==> src/rtl/spram_arb_pkg.sv <==
// Shared types and constants for the two-master SPRAM arbiter.
// Imported by rr_arb2 and spram_arbiter.
package spram_arb_pkg;

  typedef enum logic [1:0] {
    StIdle,
    StIssue,
    StResp
  } state_e;

  typedef enum logic {
    GntI = 1'b0,
    GntD = 1'b1
  } grant_e;

  // Instruction fetches are always full-word reads.
  localparam logic [3:0] IbusSel = 4'b1111;

endpackage

==> src/rtl/rr_arb2.sv <==
// Two-input round-robin arbiter; remembers which master won last and favours the other.
// req[0] is the instruction bus, req[1] the data bus.
module rr_arb2
  import spram_arb_pkg::*;
(
  input  logic       ck,
  input  logic       rst_n,
  input  logic [1:0] req,
  input  logic       advance,
  output grant_e     gnt
);

  grant_e last_q;

  // Reset as if the data bus won last so the instruction bus goes first.
  always_ff @(posedge ck or negedge rst_n) begin
    if (!rst_n) begin
      last_q <= GntD;
    end else if (advance) begin
      last_q <= gnt;
    end
  end

  always_comb begin
    gnt = GntI;
    case (req)
      2'b01:   gnt = GntI;
      2'b10:   gnt = GntD;
      default: gnt = (last_q == GntI) ? GntD : GntI;
    endcase
  end

endmodule

==> src/rtl/spram_arbiter.sv <==
// Round-robin arbiter between the SERV instruction and data buses in front of the SPRAM.
// One access per three cycles: IDLE samples, ISSUE strobes the SPRAM, RESP acks.
module spram_arbiter
  import spram_arb_pkg::*;
#(
  parameter int unsigned WORDS = 32768,
  parameter int unsigned AW    = $clog2(WORDS)
) (
  input  logic        ck,
  input  logic        rst_n,
  input  logic        i_cyc,
  input  logic [31:0] i_addr,
  output logic [31:0] i_rdata,
  output logic        i_ack,
  input  logic        d_cyc,
  input  logic        d_we,
  input  logic [3:0]  d_sel,
  input  logic [31:0] d_addr,
  input  logic [31:0] d_wdata,
  output logic [31:0] d_rdata,
  output logic        d_ack,
  output logic        ram_cyc,
  output logic        ram_we,
  output logic [3:0]  ram_sel,
  output logic [31:0] ram_addr,
  output logic [31:0] ram_wdata,
  input  logic [31:0] ram_rdata
);

  state_e state_q, state_d;
  grant_e gnt, gnt_q;

  logic          advance;
  logic          in_range;
  logic          granted_cyc;
  logic          req_we;
  logic [3:0]    req_sel;
  logic [29:0]   req_word;
  logic [31:0]   req_wdata;

  logic          ram_cyc_q;
  logic          ram_we_q;
  logic [3:0]    ram_sel_q;
  logic [AW-1:0] ram_addr_q;
  logic [31:0]   ram_wdata_q;
  logic          oor_q;
  logic          abort_q;

  logic          unused_addr_lsbs;

  assign unused_addr_lsbs = ^{i_addr[1:0], d_addr[1:0]};

  rr_arb2 u_rr_arb2 (
    .ck      (ck),
    .rst_n   (rst_n),
    .req     ({d_cyc, i_cyc}),
    .advance (advance),
    .gnt     (gnt)
  );

  // Request mux for the master the arbiter currently favours.
  always_comb begin
    req_we    = 1'b0;
    req_sel   = IbusSel;
    req_word  = i_addr[31:2];
    req_wdata = '0;
    if (gnt == GntD) begin
      req_we    = d_we;
      req_sel   = d_sel;
      req_word  = d_addr[31:2];
      req_wdata = d_wdata;
    end
  end

  assign in_range = {2'b00, req_word} < WORDS;

  // State register.
  always_ff @(posedge ck or negedge rst_n) begin
    if (!rst_n) begin
      state_q <= StIdle;
    end else begin
      state_q <= state_d;
    end
  end

  // Next-state logic.
  always_comb begin
    state_d = state_q;
    case (state_q)
      StIdle:  if (i_cyc || d_cyc) state_d = StIssue;
      StIssue: state_d = StResp;
      StResp:  state_d = StIdle;
      default: state_d = StIdle;
    endcase
  end

  // Outputs: grant pulse, abort sampling and response muxing.
  always_comb begin
    advance     = (state_q == StIdle) && (i_cyc || d_cyc);
    granted_cyc = (gnt_q == GntD) ? d_cyc : i_cyc;
    i_ack       = 1'b0;
    d_ack       = 1'b0;
    i_rdata     = '0;
    d_rdata     = '0;
    if ((state_q == StResp) && !abort_q) begin
      if (gnt_q == GntD) begin
        d_ack   = 1'b1;
        d_rdata = oor_q ? '0 : ram_rdata;
      end else begin
        i_ack   = 1'b1;
        i_rdata = oor_q ? '0 : ram_rdata;
      end
    end
  end

  // Request registers; everything except ram_cyc holds between accesses.
  always_ff @(posedge ck or negedge rst_n) begin
    if (!rst_n) begin
      ram_cyc_q   <= 1'b0;
      ram_we_q    <= 1'b0;
      ram_sel_q   <= '0;
      ram_addr_q  <= '0;
      ram_wdata_q <= '0;
      gnt_q       <= GntD;
      oor_q       <= 1'b0;
      abort_q     <= 1'b0;
    end else begin
      ram_cyc_q <= 1'b0;
      if (advance) begin
        ram_cyc_q   <= in_range;
        ram_we_q    <= req_we;
        ram_sel_q   <= req_sel;
        ram_addr_q  <= req_word[AW-1:0];
        ram_wdata_q <= req_wdata;
        gnt_q       <= gnt;
        oor_q       <= !in_range;
        abort_q     <= 1'b0;
      end
      // A master that lets go mid-access still gets its write, but no ack.
      if (state_q == StIssue) begin
        abort_q <= !granted_cyc;
      end
    end
  end

  assign ram_cyc   = ram_cyc_q;
  assign ram_we    = ram_we_q;
  assign ram_sel   = ram_sel_q;
  assign ram_addr  = {{(32 - AW){1'b0}}, ram_addr_q};
  assign ram_wdata = ram_wdata_q;

endmodule

==> config.mk <==
export PLATFORM = asap7
export DESIGN_NAME = spram_arbiter
export DESIGN_NICKNAME = d
export VERILOG_FILES = /design/src/rtl/spram_arb_pkg.sv /design/src/rtl/rr_arb2.sv /design/src/rtl/spram_arbiter.sv
export SDC_FILE = /design/constraint.sdc
export NUM_CORES = 1
export LEC_CHECK = 0
export ABC_AREA = 1
export CORE_ASPECT_RATIO = 1.5
export CORE_MARGIN = 2
export CORE_UTILIZATION = 30
export CORNER = TC
export DETAILED_ROUTE_END_ITERATION = 8
export DONT_BUFFER_PORTS = 1
export SKIP_LAST_GASP = 1
export SYNTH_ARGS = -nofsm -noshare
export SYNTH_HDL_FRONTEND = slang
export SYNTH_SLANG_ARGS = --single-unit
==> constraint.sdc <==
# times in ps, capacitances in fF
create_clock -name ck -period 216 [get_ports ck]
set_input_delay 10.8 -clock ck [delete_from_list [all_inputs] [get_ports ck]]
set_output_delay 10.8 -clock ck [all_outputs]
set_load 2 [all_outputs]
==> Flow_metrics.wiki, run 1 <==
{| class="wikitable"
! Metric !! Value
|-
| Die width || 14.3 um
|-
| Crit path required time || around 200 ps
|-
| I/O pins || around 270
|-
| Proportion of total power due to net switching || about two fifths
|-
| Placeable core region || 155 sq um
|-
| Share of total power in combinational logic || a little over half
|-
| Total number of vias || 4,865
|-
| Number of fillers in the final layout || between 600 and 700
|-
| Post-synthesis instance area || 48.0 sq um
|-
| CTS sink count || between 50 and 60
|-
| Final cell count without fillers || between 700 and 800
|-
| RSZ-0062 raised after global routing || true
|-
| M4 Usage GRT || slightly above 5%
|-
| Kind of cell adding the most delay to the critical path || simple AND/OR/NAND/NOR gates
|-
| Grt ovf || 0
|-
| Avg Synthesized Cell Area || roughly 0.14 sq um
|-
| Clock latency at the later pin of the worst-skew pair || roughly 60 ps
|-
| Worst-path clk slew || ~19 ps
|-
| Violations in the final reports || setup timing
|-
| Worst setup skew after layout || 2.37 ps
|-
| CTS buffer count || 9
|-
| Type of the worst setup path || flip-flop to output pin
|-
| Final weighted congestion in routability-driven placement || 0.574
|-
| Seq/Total Area, Yosys || about 46%
|-
| Violation count after the first detailed-routing iteration || about 130
|-
| Register share of total power || 30.3%
|-
| Data arrival time of the critical path || 248 ps
|-
| Leakage power summed over all cells || slightly above 60 nW
|-
| H-tree level count || 3
|-
| Number of synthesized register bits || between 50 and 60
|-
| Post-detailed-routing wire length || 1960 um
|-
| Library cell with the largest summed area after synthesis || DFFASRHQNx1
|-
| Clock Power Share || approximately 15%
|-
| Final number of setup-violating endpoints || 117
|-
| Layout Cell Area excl Fill || 78.5 sq um
|-
| Maximum fanout along the worst path || 8
|-
| M3 Usage GRT || 13.4%
|-
| Number of distinct library cells after synthesis || 23
|-
| Critical Path, Cell by Cell || INVx2 > NAND3x2 > NOR2x2 > BUFx6f > AND3x2
|-
| Drc violations || 0
|-
| Share of the core filled with cells in the final layout || about 51%
|-
| Pins Over Slew Limit || 0
|-
| Buf+Inv Stages, Crit Path || 2
|-
| Via count of the first global-routing pass || between 3,000 and 4,000
|-
| Global-route total usage across every layer || under 10%
|-
| Die Y-Extent || 19.5 um
|-
| Worst max-slew margin expressed relative to the limit || about a fifth
|-
| Starting Density || between 30 and 40%
|-
| Count of synthesis-stage warnings from yosys || 1
|-
| Classification of the worst-slack hold path || input port to flip-flop
|-
| Max capacitance violation total || 0
|-
| Setup ws final || -42.3 ps
|-
| Longest individual stage delay on the worst path || about 66 ps
|-
| Port bufs || 0
|-
| Post-layout nets || 820
|-
| Top Usage Layer GRT || M3
|-
| Share of Yosys cell area claimed by the top area cell type || a little under half
|-
| Ratio of final minimum period to clock period || 120%
|-
| IR drop worst, VDD || 6.15 mV
|-
| First-pass GRT wire length || about 2400 um
|-
| Worst Hold Slack || approximately 0.60 ps
|-
| Standard cell with the maximum stage delay on the critical path || DFFASRHQNx1
|-
| DR WL/cell || 2.45 um
|-
| Global-route track usage on M2 || a little over a tenth
|-
| Number of routed nets with antenna violations || 0
|-
| Hold violation total from the final report || 0
|-
| Master cell of the clock root buffer || BUFx4
|-
| Worst R2R Path Depth || 7
|-
| Total half-perimeter wirelength after legalization and detailed placement || around 1300 um
|-
| Area enclosed by the die boundary || 279 sq um
|-
| Ratio of total power to cell area || ~22,000 nW/um^2
|-
| Number of antenna diodes || 0
|-
| Internal power || approximately 1.0 mW
|-
| Type of element capturing the critical path || output pin
|-
| Proportion of layout cells with a drive suffix above 1 || between 50% and 60%
|-
| Ratio of routed vias to standard cells || 6.10
|-
| Post-Place Cells || roughly 500
|-
| WP depth || 5
|-
| Hold-critical path depth || 5
|-
| Area growth syn-to-layout || 63.4%
|-
| Critical Path Source Type || flip-flop
|-
| Net switching component of the power || 0.656 mW
|-
| Biggest area contributors in the synthesized netlist || DFFASRHQNx1, AND3x1, AO22x2
|-
| Maximum number of pins on one net before global-route repair || between 60 and 70
|-
| Maximum clock frequency || about 3.9 GHz
|-
| Row count || between 50 and 60
|-
| Run status || finished, violations left
|-
| Pre-antenna DRT Iters || 4
|-
| Minimum clock period after layout || around 260 ps
|-
| Buffer levels on the longest clock path || 2
|-
| Transition time at the pin with the least slew margin || about 250 ps
|-
| Cell area after placement || ~53 sq um
|-
| Count of mapped cells out of synthesis || 353
|-
| Pre-CTS WS || -1.21 ps
|-
| Clock tree from TritonCTS || built
|}
[flip-flops by register name (all words and copies together) (netlist names)]
signal	flops
state_q	2
ram_we	1
gnt_q	1
oor_q	1
ram_cyc	1
ram_addr_q	15
abort_q	1
ram_sel	4
ram_wdata	32
[worst min-delay path: stages]
cell and delay (ps):
BUFx2 15, BUFx2 17, INVx1 7, BUFx2 17
OAI21x1 8
[power groups by stage]
| stage | Sequential (mW) | Combinational (mW) | Clock [mW] |
|---|---|---|---|
| finish | 0.512 | 0.926 | 0.250 |
| global route | 0.517 | 0.966 | 0.262 |
| CTS | 0.510 | 0.750 | 0.254 |
| detailed placement | 0.518 | 0.627 | 0 |
| global placement | 0.517 | 0.619 | 0 |
| floorplan | 0.516 | 0.539 | 0 |
[stage by stage]
stage          setup TNS, ps  power [mW]
6_report               -2878        1.69
5_1_grt                -4112        1.74
3_3_place_gp               0        1.14
4_1_cts                -3016        1.51
2_1_floorplan           -725        1.06
3_5_place_dp           -3.94        1.15
[layout by cell type (no fill, tap or decap)]
cell type      n
NAND3x2        2
OAI21x1       16
BUFx4f         2
INVx3          1
AOI211x1       1
TIEHIx1       58
NAND2x2        2
DFFASRHQNx1   58
BUFx3         13
NAND3x1        1
BUFx4          9
OA22x2         4
NOR2x1        21
AO22x2        33
AO22x1         1
NOR2x2         4
INVx1         73
BUFx6f        21
BUFx10         2
AOI22x1       15
AO21x2         1
BUFx12f        8
AND3x2        47
INVx4          1
TIELOx1       17
INVx8          1
BUFx2        244
AND2x2         1
AO21x1         2
BUFx8          1
AND3x1        17
NAND2x1        8
INVx2          1
[synthesized netlist by cell type, drive strengths merged]
| cell type | number |
|---|---|
| AND2 | 1 |
| AND3 | 64 |
| AO21 | 3 |
| AO22 | 34 |
| AOI211 | 1 |
| AOI22 | 15 |
| BUF | 41 |
| DFFASRHQN | 58 |
| INV | 76 |
| NAND2 | 10 |
| NAND3 | 3 |
| NOR2 | 25 |
| OA22 | 4 |
| OAI21 | 16 |
| TIEHI | 1 |
| TIELO | 1 |
[final cells by class]
cell class,instances,area [sq um],share of cell area (%)
well taps,112,3.27,4.16
tie cells,75,3.28,4.18
clock inverters,1,0.0875,0.111
flip-flops and latches,58,22.0,28.0
multi-input cells,176,20.6,26.2
clock buffers,13,1.57,2.01
repair buffers,287,24.2,30.9
inverters,76,3.47,4.42
[metal layers]
layer | wire (um) | up-vias
M7 | 0 | -
M1 | - | 1719
M2 | 515 | 2426
M4 | 304 | 178
M5 | 227 | 4
M3 | 908 | 534
M6 | 0 | 4
[logic make-up after synthesis]
group | count (synthesis) | share of synthesized area (%)
flip-flops | 58 | 45.8
AND/OR/NAND/NOR | 103 | 19.5
other | 2 | 0.182
AO/OA/AOI/OAI | 73 | 20.8
buffers and inverters | 117 | 13.8
[path summary, 6_finish.rpt]
path | start | end | slack (ps)
max | state_q[1] | d_rdata[22] | -42
min | d_addr[12] | ram_addr_q[10] | 0.6
max reg2reg | state_q[1] | ram_wdata[19] | -15
min reg2reg | ram_addr_q[13] | ram_addr_q[13] | 80
max in group asynchronous | rst_n | gnt_q | 112
min in group asynchronous | rst_n | ram_wdata[20] | 0.9
[repair_timing]
item,4_1_cts,5_1_grt
gates cloned,5,7
resized for setup,74,32
hold buffers,109,134
setup buffers,7,9
setup endpoints to repair,74,119
endpoints found under the hold margin,115,52
pin swaps,5,18
Note: power is estimated with default switching activity, not from simulation.
==> run 2, diff against run 1 <==
Settings changed: CORE_MARGIN 2 to not set.
==> run 2 against run 1 <==
Compared with the run above: the run ends with hold timing, setup timing unresolved; first-iteration DRC count decreased by 12%; total power decreased by 0.21%; flip-flop and latch count unchanged; global-route usage increased by 0.74 points; setup slack got worse by 1.0 ps; sequential power about the same; final cell count increased by 0.88%; non-clock buffer count increased by 3; worst hold slack got worse by 3.5 ps; core utilization decreased by 0.71 points; sequential share of layout area decreased by 0.099 points.
==> Flow_metrics.wiki, run 2 (synthesized netlist as in run 1, its figures left out) <==
{| class="wikitable"
! Metric !! Value
|-
| Most frequent cells in the layout || BUFx2, INVx1, DFFASRHQNx1, TIEHIx1
|-
| Cell area after placement || between 50 and 60 sq um
|-
| Proportion of layout cells with a drive suffix above 1 || ~56%
|-
| Worst Hold Slack || -2.95 ps
|-
| I/O pins || ~270
|-
| RSZ-0062 raised after global routing || true
|-
| Run status || finished, violations left
|-
| Worst max-slew margin expressed relative to the limit || a little under three fifths
|-
| Drc violations || 0
|-
| Setup ws final || -43.3 ps
|-
| Starting Density || a little under a third
|-
| Area growth syn-to-layout || 64.0%
|-
| Transition time at the pin with the least slew margin || between 100 and 150 ps
|-
| Maximum fanout along the worst path || 10
|-
| Violation count after the first detailed-routing iteration || 111
|-
| Die width || roughly 12 um
|-
| Number of antenna diodes || 0
|-
| Worst-path clk slew || 24 ps
|-
| Total number of vias || approximately 4,800
|-
| Maximum clock frequency || roughly 3.9 GHz
|-
| Largest register FFs || 32
|-
| Row count || 57
|-
| Pre-antenna DRT Iters || 3
|-
| H-tree level count || 3
|-
| Number of routed nets with antenna violations || 0
|-
| Master cell of the clock root buffer || BUFx4
|-
| Clock latency at the later pin of the worst-skew pair || about 61 ps
|-
| Critical Path Source Type || flip-flop
|-
| Share of the core filled with cells in the final layout || between 40% and 50%
|-
| Port bufs || 0
|-
| Pins Over Slew Limit || 0
|-
| Layout Cell Area excl Fill || between 70 and 80 sq um
|-
| Type of the worst setup path || flip-flop to output pin
|-
| Area enclosed by the die boundary || approximately 220 sq um
|-
| Final weighted congestion in routability-driven placement || about 0.55
|-
| CTS buffer count || 9
|-
| Die Y-Extent || between 15 and 20 um
|-
| Leakage power summed over all cells || ~61 nW
|-
| Commonest non-fill, non-tap cell in the layout || BUFx2
|-
| Minimum clock period after layout || ~260 ps
|-
| M3 routed WL || approximately 850 um
|-
| Ratio of total power to cell area || about 21,000 nW/um^2
|-
| Data arrival time of the critical path || about 250 ps
|-
| Hold violation total from the final report || 7
|-
| Grt ovf || 0
|-
| Crit path required time || about 210 ps
|-
| CTS sink count || 58
|-
| Final number of setup-violating endpoints || 120
|-
| Max capacitance violation total || 0
|-
| IR drop worst, VDD || a little under 6 mV
|-
| Ratio of routed vias to standard cells || roughly 6
|-
| Type of element capturing the critical path || output pin
|-
| Clock tree from TritonCTS || built
|-
| DR WL/cell || 2.09 um
|-
| M4 Routed Length || 243 um
|-
| Ratio of final minimum period to clock period || 120%
|-
| Post-layout nets || a little over 800
|-
| Total half-perimeter wirelength after legalization and detailed placement || 947 um
|-
| Placeable core region || 158 sq um
|-
| Classification of the worst-slack hold path || input port to asynchronous set/reset pin
|-
| Global-route total usage across every layer || 7.62%
|-
| Worst setup skew after layout || 3.62 ps
|-
| First-pass GRT wire length || ~2100 um
|-
| Via count of the first global-routing pass || ~4,100
|-
| M2 wire length || about 440 um
|-
| Buffer levels on the longest clock path || 2
|-
| Sum Neg Setup Slack || -3606 ps
|-
| Post-detailed-routing wire length || roughly 1700 um
|-
| Violations in the final reports || hold timing, setup timing
|-
| Maximum number of pins on one net before global-route repair || 66
|}
==> run 2: changes by cell type in the layout (fill, tap and decap cells not counted), moves of 2 or more <==
cell    previous run  this run
AND3x2            47        29
AND3x1            17        34
BUFx2            244       248
BUFx3             13        10
INVx4              1         3
INVx5              0         2
==> run 2: path summary, 6_finish.rpt <==
check                      depth (start not counted)  slack, ps             to          start
min reg2reg                                        3         79  ram_addr_q[6]  ram_addr_q[6]
min in group ck                                    4         -1   ram_wdata[2]     d_wdata[2]
max reg2reg                                        6        -24  ram_wdata[15]     state_q[0]
max in group asynchronous                          4        131          gnt_q          rst_n
min                                                4         -3   ram_wdata[1]          rst_n
max                                                5        -43     i_rdata[8]     state_q[1]
==> run 2: layer usage <==
layer  share of wire [%]  up-vias  track usage (%)
M7                     0        -                0
M6                     0        0                0
M5                   9.0        0             4.16
M4                    14      168             4.56
M3                    50      482             15.7
M2                    26     2465             13.1
M1                     -     1727                -
==> run 2: layout make-up <==
| class | instances | area [sq um] |
|---|---|---|
| Sequential cell | 58 | 22.0 |
| Clock buffer | 11 | 1.20 |
| Clock inverter | 5 | 0.452 |
| Timing Repair Buffer | 290 | 24.7 |
| Tap cell | 114 | 3.32 |
| Inverter | 76 | 3.48 |
| Multi-Input combinational cell | 176 | 20.4 |
| Fill cell | 669 | 79.2 |
| Tie cell | 75 | 3.28 |
==> run 2: stage by stage <==
stage	worst slack [ps]	hold slack [ps]	power (mW)	instances
after CTS	-48.7	-36.9	1.58	665
after global placement	-7.30	-9.25	1.11	514
after detailed placement	-8.92	-9.43	1.12	514
after global routing	-56.3	-4.58	1.74	805
after floorplan	-18.9	-15.9	1.06	426
final	-43.3	-2.95	1.68	805
==> run 2: power by group <==
| group | switching (mW) | internal, mW |
|---|---|---|
| combinational | 0.495 | 0.433 |
| clock | 0.133 | 0.110 |
| sequential | 0.0464 | 0.468 |
==> run 2: critical path: stages (launching register included) <==
cell and delay, ps:
DFFASRHQNx1 68, INVx2 20, NAND3x2 16, NOR2x2 20, BUFx10 28, AND3x2 33
==> run 2: repair_timing <==
item | CTS | global route
endpoints found under the setup margin | 118 | 121
pin swaps | 22 | 18
hold endpoints to repair | 113 | 54
gates cloned | 10 | 3
hold buffers | 112 | 137
setup buffers | 14 | 3
==> run 3, diff against run 2 <==
Settings changed: CORE_ASPECT_RATIO 1.5 to 1.25.
==> run 3 against run 2 <==
Compared with the run above: the run still ends with hold timing, setup timing unresolved; first-iteration DRC count up 27%; die area fell by 0.34%; critical path depth stayed put; combinational power shrank 5.7%; flip-flop and latch count unchanged; sequential share of layout area increased by 0.52 points; clock-buffer cell count grew 3; highest routed layer unchanged; final area shrank 1.8%; setup slack worse by 3.8 ps.
==> Flow_metrics.wiki, run 3 (synthesized netlist as in run 1, its figures left out) <==
{| class="wikitable"
! Metric !! Value
|-
| Post-Place Cells || between 500 and 600
|-
| Ratio of routed vias to standard cells || 6.00
|-
| Proportion of layout cells with a drive suffix above 1 || between 50 and 60%
|-
| Worst Hold Slack || -18.1 ps
|-
| Leakage power summed over all cells || between 50 and 60 nW
|-
| Worst Hold Launch || d_addr[13]
|-
| Via count of the first global-routing pass || roughly 4,000
|-
| Post-detailed-routing wire length || 1630 um
|-
| Type of the worst setup path || flip-flop to output pin
|-
| Transition time at the pin with the least slew margin || between 200 and 300 ps
|-
| Worst-path clk slew || about 21 ps
|-
| Largest register FFs || 32
|-
| Worst R2R Path Depth || 7
|-
| Clock tree from TritonCTS || built
|-
| Area growth syn-to-layout || 61.0%
|-
| Final weighted congestion in routability-driven placement || 0.556
|-
| Capture point of the worst path || i_rdata[6]
|-
| Ratio of total power to cell area || around 22,000 nW/um^2
|-
| Start point of the critical path || state_q[0]
|-
| Die Y-Extent || between 15 and 20 um
|-
| Worst setup skew after layout || 3.32 ps
|-
| Clock latency at the later pin of the worst-skew pair || 61 ps
|-
| Drc violations || 0
|-
| Number of antenna diodes || 0
|-
| R2R Path End || ram_sel[3]
|-
| H-tree level count || 3
|-
| Critical Path, Cell by Cell || BUFx3 > NAND3x2 > NOR2x2 > BUFx12f > AND3x4
|-
| CTS buffer count || 9
|-
| Max capacitance violation total || 0
|-
| CTS sink count || 58
|-
| Critical Path Source Type || flip-flop
|-
| Pins Over Slew Limit || 0
|-
| Run status || finished, violations left
|-
| Most frequent cells in the layout || BUFx2, INVx1, DFFASRHQNx1, TIEHIx1, AND3x1
|-
| Worst reg2reg path startpoint || state_q[1]
|-
| Worst max-slew margin expressed relative to the limit || a little under a fifth
|-
| Post-layout power || 1.67 mW
|-
| Grt ovf || 0
|-
| Area enclosed by the die boundary || between 200 and 250 sq um
|-
| Ratio of final minimum period to clock period || 122%
|-
| Port bufs || 0
|-
| Row count || 52
|-
| Standard cell with the maximum stage delay on the critical path || DFFASRHQNx1
|-
| Type of element capturing the critical path || output pin
|-
| Data arrival time of the critical path || about 250 ps
|-
| Layout Cell Area excl Fill || about 77 sq um
|-
| Classification of the worst-slack hold path || input port to flip-flop
|-
| R2r setup slk || -23 ps
|-
| First-pass GRT wire length || ~2000 um
|-
| Hold violation total from the final report || 3
|-
| Setup ws final || -47.2 ps
|-
| RSZ-0062 raised after global routing || true
|-
| Violations in the final reports || hold timing, setup timing
|-
| Die width || around 13 um
|-
| Minimum clock period after layout || roughly 260 ps
|-
| Total half-perimeter wirelength after legalization and detailed placement || around 1000 um
|-
| Global-route total usage across every layer || approximately 7.4%
|-
| Placeable core region || around 160 sq um
|-
| Maximum clock frequency || about 3.8 GHz
|-
| Starting Density || between 30% and 40%
|-
| DR WL/cell || between 2 and 2.5 um
|-
| Pre-antenna DRT Iters || 3
|-
| Number of routed nets with antenna violations || 0
|-
| Total number of vias || approximately 4,700
|-
| Master cell of the clock root buffer || BUFx4
|-
| I/O pins || 273
|-
| Share of the core filled with cells in the final layout || approximately half
|-
| Maximum number of pins on one net before global-route repair || between 60 and 70
|-
| Pre-CTS WS || -3.84 ps
|-
| Maximum fanout along the worst path || 9
|-
| Final number of setup-violating endpoints || 106
|-
| IR drop worst, VDD || roughly 6.4 mV
|-
| Sum Neg Setup Slack || -3256 ps
|-
| Violation count after the first detailed-routing iteration || 141
|-
| Crit path required time || just over 200 ps
|-
| Number of fillers in the final layout || about 670
|-
| Post-layout nets || between 800 and 900
|-
| Cell area after placement || 53.4 sq um
|-
| Commonest non-fill, non-tap cell in the layout || BUFx2
|-
| Buffer levels on the longest clock path || 2
|-
| Longest individual stage delay on the worst path || 63 ps
|-
| Final cell count without fillers || 784
|}
## run 3: cell types whose count changed in the layout (fill, tap and decap cells not counted), sizes merged
cell  before  now
BUF      301  292
INV       81   78
AO21       3    4
## run 3: per-layer routing
metal,global-route usage [%],wire (um)
M2,12.7,460
M5,4.70,164
M3,14.8,798
M6,0,0
M4,4.36,208
M7,0,0
## run 3: area by class of cell
| class | count | area (sq um) | area share [%] |
|---|---|---|---|
| timing repair buffer | 278 | 23.2 | 30.0 |
| sequential | 58 | 22.0 | 28.4 |
| multi-input combinational | 177 | 20.4 | 26.4 |
| inverter | 76 | 3.47 | 4.49 |
| tie | 75 | 3.28 | 4.24 |
| tap | 104 | 3.03 | 3.92 |
| clock buffer | 14 | 1.78 | 2.30 |
| clock inverter | 2 | 0.175 | 0.226 |
## run 3: worst min-delay path by stage
| stage | end | slack, ps | cells after the start |
|---|---|---|---|
| detailed placement | ram_wdata[16] | -9 | 0 |
| global route | ram_addr_q[11] | -19 | 4 |
| floorplan | gnt_q | -16 | 0 |
| finish | ram_addr_q[11] | -18 | 4 |
| CTS | ram_wdata[24] | -35 | 2 |
| global placement | ram_wdata[22] | -9 | 0 |
## run 3: where the power goes
group	switching [mW]	leakage [nW]	internal, mW
Clock	0.124	2.51	0.157
Combinational	0.482	46.9	0.393
Sequential	0.0441	9.64	0.468
Total	0.651	59.0	1.02
## run 3: what timing repair did
item	in CTS	in global routing
pin swaps	22	11
endpoints found under the hold margin	114	54
cloned	4	7
hold buffers	107	132
setup buffers	3	9
endpoints found under the setup margin	96	122
## run 3: critical path: cells and delay by family, from the launching register on
family	cells	cell delay [ps]
AND/OR/NAND/NOR	3	73
buffers and inverters	2	52
flip-flops	1	63
